`config.mk`:
```
export PLATFORM = asap7
export DESIGN_NAME = spike_rate_counter
export DESIGN_NICKNAME = d
export VERILOG_FILES = /design/src/rtl/rate_counter_pkg.sv /design/src/rtl/spike_count_col.sv /design/src/rtl/spike_rate_counter.sv
export SDC_FILE = /design/constraint.sdc
export NUM_CORES = 1
export LEC_CHECK = 0
export ABC_AREA = 0
export BUFFER_PORTS_ARGS = -buffer_cell BUFx2_ASAP7_75t_R
export CAP_MARGIN = 20
export CORE_MARGIN = 1.2
export CORE_UTILIZATION = 30
export CORNER = BC
export DETAILED_ROUTE_END_ITERATION = 7
export GPL_ROUTABILITY_DRIVEN = 0
export PLACE_DENSITY = 0.48
export SYNTH_ARGS = -nofsm -noshare
export SYNTH_HDL_FRONTEND = slang
export SYNTH_HIERARCHICAL = 1
export SYNTH_MINIMUM_KEEP_SIZE = 0
export SYNTH_SLANG_ARGS = --single-unit
export TNS_END_PERCENT = 100
```
`constraint.sdc`:
```
# times in ps, capacitances in fF
create_clock -name clk -period 690 [get_ports clk]
set_input_delay 138 -clock clk [delete_from_list [all_inputs] [get_ports clk]]
set_output_delay 138 -clock clk [all_outputs]
set_load 3 [all_outputs]
```
`src/rtl/rate_counter_pkg.sv`:
```
// Shared definitions for the spike-rate monitoring blocks: default widths,
// the rate-counter FSM state encoding and a column-index width helper.
package rate_counter_pkg;

    localparam int DEF_NUM_COLS  = 1;
    localparam int DEF_CNT_WIDTH = 16;
    localparam int DEF_WIN_WIDTH = 20;

    typedef enum logic [1:0] {
        ST_IDLE  = 2'd0,
        ST_COUNT = 2'd1,
        ST_DRAIN = 2'd2
    } rc_state_e;

    // Width of a column index; never below one bit so a single column still
    // has a real result-column port.
    function automatic int col_idx_width(input int n);
        return (n > 1) ? $clog2(n) : 1;
    endfunction

endpackage

```
`src/rtl/spike_count_col.sv`:
```
// One neuron column: saturating on/off spike counters plus a sticky flag
// recording that a spike arrived while its counter was already full.
module spike_count_col
    import rate_counter_pkg::*;
#(
    parameter int CNT_WIDTH = DEF_CNT_WIDTH
) (
    input  logic                 clk,
    input  logic                 reset,
    input  logic                 clear,
    input  logic                 count_en,
    input  logic                 spike_valid,
    input  logic                 spike_on_off,
    output logic [CNT_WIDTH-1:0] on_cnt,
    output logic [CNT_WIDTH-1:0] off_cnt,
    output logic                 sat
);

    localparam logic [CNT_WIDTH-1:0] CNT_MAX = '1;

    logic [CNT_WIDTH-1:0] on_q;
    logic [CNT_WIDTH-1:0] off_q;
    logic                 sat_q;

    // Count spikes by polarity while enabled; a full counter holds its value
    // and raises the sticky flag instead of wrapping.
    always_ff @(posedge clk) begin
        if (reset || clear) begin
            on_q  <= '0;
            off_q <= '0;
            sat_q <= 1'b0;
        end else if (count_en && spike_valid) begin
            if (spike_on_off) begin
                if (on_q == CNT_MAX) sat_q <= 1'b1;
                else                 on_q  <= on_q + CNT_WIDTH'(1);
            end else begin
                if (off_q == CNT_MAX) sat_q <= 1'b1;
                else                  off_q <= off_q + CNT_WIDTH'(1);
            end
        end
    end

    assign on_cnt  = on_q;
    assign off_cnt = off_q;
    assign sat     = sat_q;

endmodule

```
`src/rtl/spike_rate_counter.sv`:
```
// Measures per-column on/off spike counts over a programmable window of clk
// cycles, then streams one result per column through a valid/ready port.
module spike_rate_counter
    import rate_counter_pkg::*;
#(
    parameter int NUM_COLS  = DEF_NUM_COLS,
    parameter int CNT_WIDTH = DEF_CNT_WIDTH,
    parameter int WIN_WIDTH = DEF_WIN_WIDTH
) (
    input  logic                                clk,
    input  logic                                reset,
    input  logic [NUM_COLS-1:0]                 spike_valid,
    input  logic [NUM_COLS-1:0]                 spike_on_off,
    input  logic [WIN_WIDTH-1:0]                window_len,
    input  logic                                start,
    input  logic                                stop,
    output logic                                busy,
    output logic                                res_valid,
    input  logic                                res_ready,
    output logic [col_idx_width(NUM_COLS)-1:0]  res_col,
    output logic [CNT_WIDTH-1:0]                res_on_cnt,
    output logic [CNT_WIDTH-1:0]                res_off_cnt,
    output logic [WIN_WIDTH-1:0]                res_elapsed,
    output logic                                res_sat,
    output logic [1:0]                          dbg_state
);

    localparam int               COL_W    = col_idx_width(NUM_COLS);
    localparam logic [COL_W-1:0] LAST_COL = COL_W'(NUM_COLS - 1);

    rc_state_e            state_q, state_d;
    logic [WIN_WIDTH-1:0] win_len_q, win_len_d;
    logic [WIN_WIDTH-1:0] elapsed_q, elapsed_d;
    logic [WIN_WIDTH-1:0] elapsed_inc;
    logic [COL_W-1:0]     col_q, col_d;
    logic                 busy_q;
    logic                 res_valid_q;
    logic                 clear_cols;
    logic                 count_en;

    logic [CNT_WIDTH-1:0] on_all  [NUM_COLS];
    logic [CNT_WIDTH-1:0] off_all [NUM_COLS];
    logic [NUM_COLS-1:0]  sat_all;

    assign elapsed_inc = elapsed_q + WIN_WIDTH'(1);

    // Result handshake: res_valid stays high for the whole DRAIN state and
    // the presented column is held until a cycle with res_valid && res_ready;
    // the following column appears on the very next cycle.

    // Next-state logic: window start, counted cycles, and column draining.
    always_comb begin
        state_d    = state_q;
        win_len_d  = win_len_q;
        elapsed_d  = elapsed_q;
        col_d      = col_q;
        clear_cols = 1'b0;
        count_en   = 1'b0;
        case (state_q)
            ST_IDLE: begin
                if (start && (window_len != '0)) begin
                    clear_cols = 1'b1;
                    win_len_d  = window_len;
                    elapsed_d  = '0;
                    col_d      = '0;
                    state_d    = ST_COUNT;
                end
            end
            ST_COUNT: begin
                count_en  = 1'b1;
                elapsed_d = elapsed_inc;
                if ((elapsed_inc == win_len_q) || stop) begin
                    col_d   = '0;
                    state_d = ST_DRAIN;
                end
            end
            ST_DRAIN: begin
                if (res_ready) begin
                    if (col_q == LAST_COL) begin
                        col_d   = '0;
                        state_d = ST_IDLE;
                    end else begin
                        col_d = col_q + COL_W'(1);
                    end
                end
            end
            default: state_d = ST_IDLE;
        endcase
    end

    // FSM state, window bookkeeping and registered status outputs.
    always_ff @(posedge clk) begin
        if (reset) begin
            state_q     <= ST_IDLE;
            win_len_q   <= '0;
            elapsed_q   <= '0;
            col_q       <= '0;
            busy_q      <= 1'b0;
            res_valid_q <= 1'b0;
        end else begin
            state_q     <= state_d;
            win_len_q   <= win_len_d;
            elapsed_q   <= elapsed_d;
            col_q       <= col_d;
            busy_q      <= (state_d != ST_IDLE);
            res_valid_q <= (state_d == ST_DRAIN);
        end
    end

    for (genvar g = 0; g < NUM_COLS; g++) begin : g_col
        spike_count_col #(
            .CNT_WIDTH (CNT_WIDTH)
        ) u_col (
            .clk          (clk),
            .reset        (reset),
            .clear        (clear_cols),
            .count_en     (count_en),
            .spike_valid  (spike_valid[g]),
            .spike_on_off (spike_on_off[g]),
            .on_cnt       (on_all[g]),
            .off_cnt      (off_all[g]),
            .sat          (sat_all[g])
        );
    end

    // Result mux: select the presented column; outputs read zero outside DRAIN.
    always_comb begin
        res_on_cnt  = '0;
        res_off_cnt = '0;
        res_sat     = 1'b0;
        for (int c = 0; c < NUM_COLS; c++) begin
            if (res_valid_q && (col_q == COL_W'(c))) begin
                res_on_cnt  = on_all[c];
                res_off_cnt = off_all[c];
                res_sat     = sat_all[c];
            end
        end
        res_elapsed = res_valid_q ? elapsed_q : '0;
    end

    assign busy      = busy_q;
    assign res_valid = res_valid_q;
    assign res_col   = col_q;
    assign dbg_state = state_q;

endmodule

```
==> results_dict.tcl <==
set metrics [dict create \
    ir_worst_vdd_mv 1.19 \
    cts_sinks 76 \
    cts_tree "built" \
    maxCapViolCount 0 \
    synth_nets 603 \
    final_cell_mix "83 x BUFx2, 76 x DFFHQNx1, 61 x INVx1" \
    relSlewSlack 0.464 \
    worst_ep_required_time_ps 552 \
    r2r_start "dbg_state[0]" \
    antenna_cells 0 \
    hold_viol_final 0 \
    die_area_sq_um 309 \
    crit_arrival_ps 278 \
    wirelength_mm 1.58 \
    wl_per_cell_um 2.12 \
    cts_made_buffers 9 \
    initial_core_util 0.308 \
    p_leak_nw 48.2 \
    crit_path_end_kind "primary output" \
    clock_latency_ps 48 \
    cp-start-kind "flip-flop" \
    clkSlewWorstSetupHoldPaths_ps 19 \
    layout_commonest_cell "BUFx2" \
    drive_gt1_frac 0.372 \
    ys_warn_count 33 \
    syn2layout_area_growth_pct 12.4 \
    cellPowerDensity_mw_per_mm2 4850 \
    syn_area_per_cell_sq_um 0.120 \
    worstReg2RegEnd "g_col[0].u_col/off_cnt[8]" \
    ctsHoldBuffers 0 \
    synth_top_area_frac 0.321 \
    nets 660 \
    core_area_sq_um 225 \
    fp.dieW_um 17.6 \
    grt.busiest_layer "M2" \
    min_period_ps 416 \
    vias_per_cell 6.79 \
    die_y_um 17.6 \
    cts-resized-gates 0 \
    finalClockSkew_ps 3.10 \
    drtAntennaViolNets 0 \
    rsz0062_at_grt "no" \
    grt_pass1_wl_mm 2.46 \
    port_buffers 83 \
    worst_slew_pin_slew_ps 172 \
    stdcell_area_sq_um 77.6 \
    critPathKind "reg -> out" \
    synthCells 576 \
    dp_hpwl_mm 1.15 \
    num_rows 55 \
    hold_path_class "reg -> reg" \
    h-tree-depth 3 \
    status "completed" \
    setup_tns_ps 0 \
    grt.m2_usage 0.139 \
    grt_pass1_vias 4838 \
    cts_buffer_depth 2 \
    fmax_mhz 2410 \
    synth_seq_cells 76 \
    setup_viol 0 \
    m3_usage 0.125 \
    cp-startpoint "dbg_state[1]" \
    final-max-slew-violation-count 0 \
    remaining_drc_errors 0 \
    grt-ovfl-total 0 \
    grtUsageTotal 0.0625 \
    ff2ff_setup_slack_ps 290 \
    min_delay_path_depth 1 \
    synth_top_area_cell "DFFHQNx1" \
    root_buffer "BUFx4" \
    crit_fanout 36 \
    worstHoldStart "g_col[0].u_col/off_cnt[9]" \
    dpl_cell_area_sq_um 75.4 \
    synth_area_sq_um 69.1 \
    drt_pre_antenna_iters 4 \
    grt_max_degree 37 \
    whs_endpoint "g_col[0].u_col/off_cnt[9]" \
    yosys-top-cells-area "DFFHQNx1 32%, AND2x2 6.0%, NAND2x1 5.6%" \
    num_vias 5074 \
    io_pins 85 \
    r2r_cells 8 \
    finalCritPeriodShare 0.602 \
    grtUsagem4 0.0243 \
    drt_iter0_drc 129 \
    synth_cell_types 35 \
    postCtsSetupRepairBufs 0 \
    yosysSeqAreaShare 0.321 \
]
-- registers in the layout, summed over array words and instances (netlist names) --
name,count
busy,1
g_col.u_col/sat,1
win_len_q,20
dbg_state,2
g_col.u_col/on_cnt,16
elapsed_q,20
g_col.u_col/off_cnt,16
-- critical path, cell delays in order, from the launching register on --
cell      delay, ps
DFFHQNx1         42
BUFx3            38
INVx1            78
AND2x2           40
BUFx2            18
-- final cells by class --
cell class / instances / area [sq um]
Multi-Input combinational cell: 399 / 41.1
Clock inverter: 1 / 0.0729
Fill cell: 1156 / 147
Tap cell: 110 / 3.21
Sequential cell: 76 / 22.2
Timing Repair Buffer: 85 / 6.23
Clock buffer: 14 / 2.17
Inverter: 61 / 2.67
Tie cell: 1 / 0.0437
-- routing by layer --
layer	vias up	wire length (um)
M1	2062	-
M2	2724	646
M3	234	764
M4	54	119
M5	0	53
M6	0	0
M7	-	0
-- synthesized netlist by cell type (all sizes together) --
cell    count
DFFHQN     76
INV        61
AND2       48
OR3        46
NAND2      44
BUF        39
AO21       34
NOR2       34
OA211      30
OR4        26
XNOR2      25
AND3       21
AOI21      20
OR2        13
OA21       12
OAI21      10
AND5        7
OR5         7
XOR2        6
NOR3        4
AND4        3
OAI22       3
NAND3       2
AO221       1
AO31        1
AO32        1
AOI221      1
TIELO       1
-- report_power, final --
group / internal, mW / total, mW / switching, mW
clock network: 0.0837 / 0.145 / 0.0614
registers: 0.172 / 0.178 / 0.00611
logic: 0.0251 / 0.0532 / 0.0280
total: 0.281 / 0.377 / 0.0955
-- worst max path at each step --
stage                                end
3_5_place_dp    g_col[0].u_col/on_cnt[8]
5_1_grt                   res_off_cnt[6]
4_1_cts                   res_off_cnt[0]
2_1_floorplan  g_col[0].u_col/off_cnt[0]
6_report                  res_off_cnt[0]
3_3_place_gp    g_col[0].u_col/on_cnt[9]
-- stage by stage --
step	cells	utilization	hold slack, ps	power [mW]	setup WS [ps]
5_1_grt	747	0.346	43.4	0.386	255
6_report	747	0.346	41.3	0.377	274
4_1_cts	747	0.346	41.1	0.379	268
2_1_floorplan	576	-	38.6	0.229	323
3_5_place_dp	732	0.336	40.5	0.238	282
3_3_place_gp	732	0.336	40.5	0.238	282
-- kinds of logic after synthesis --
family | Yosys count | synth area share
AND/OR/NAND/NOR | 255 | 0.343
AO/OA/AOI/OAI | 113 | 0.179
other | 1 | 0.000633
buffers and inverters | 100 | 0.0840
XOR/XNOR | 31 | 0.0726
flip-flops | 76 | 0.321
Note: power is estimated with default switching activity, not from simulation.
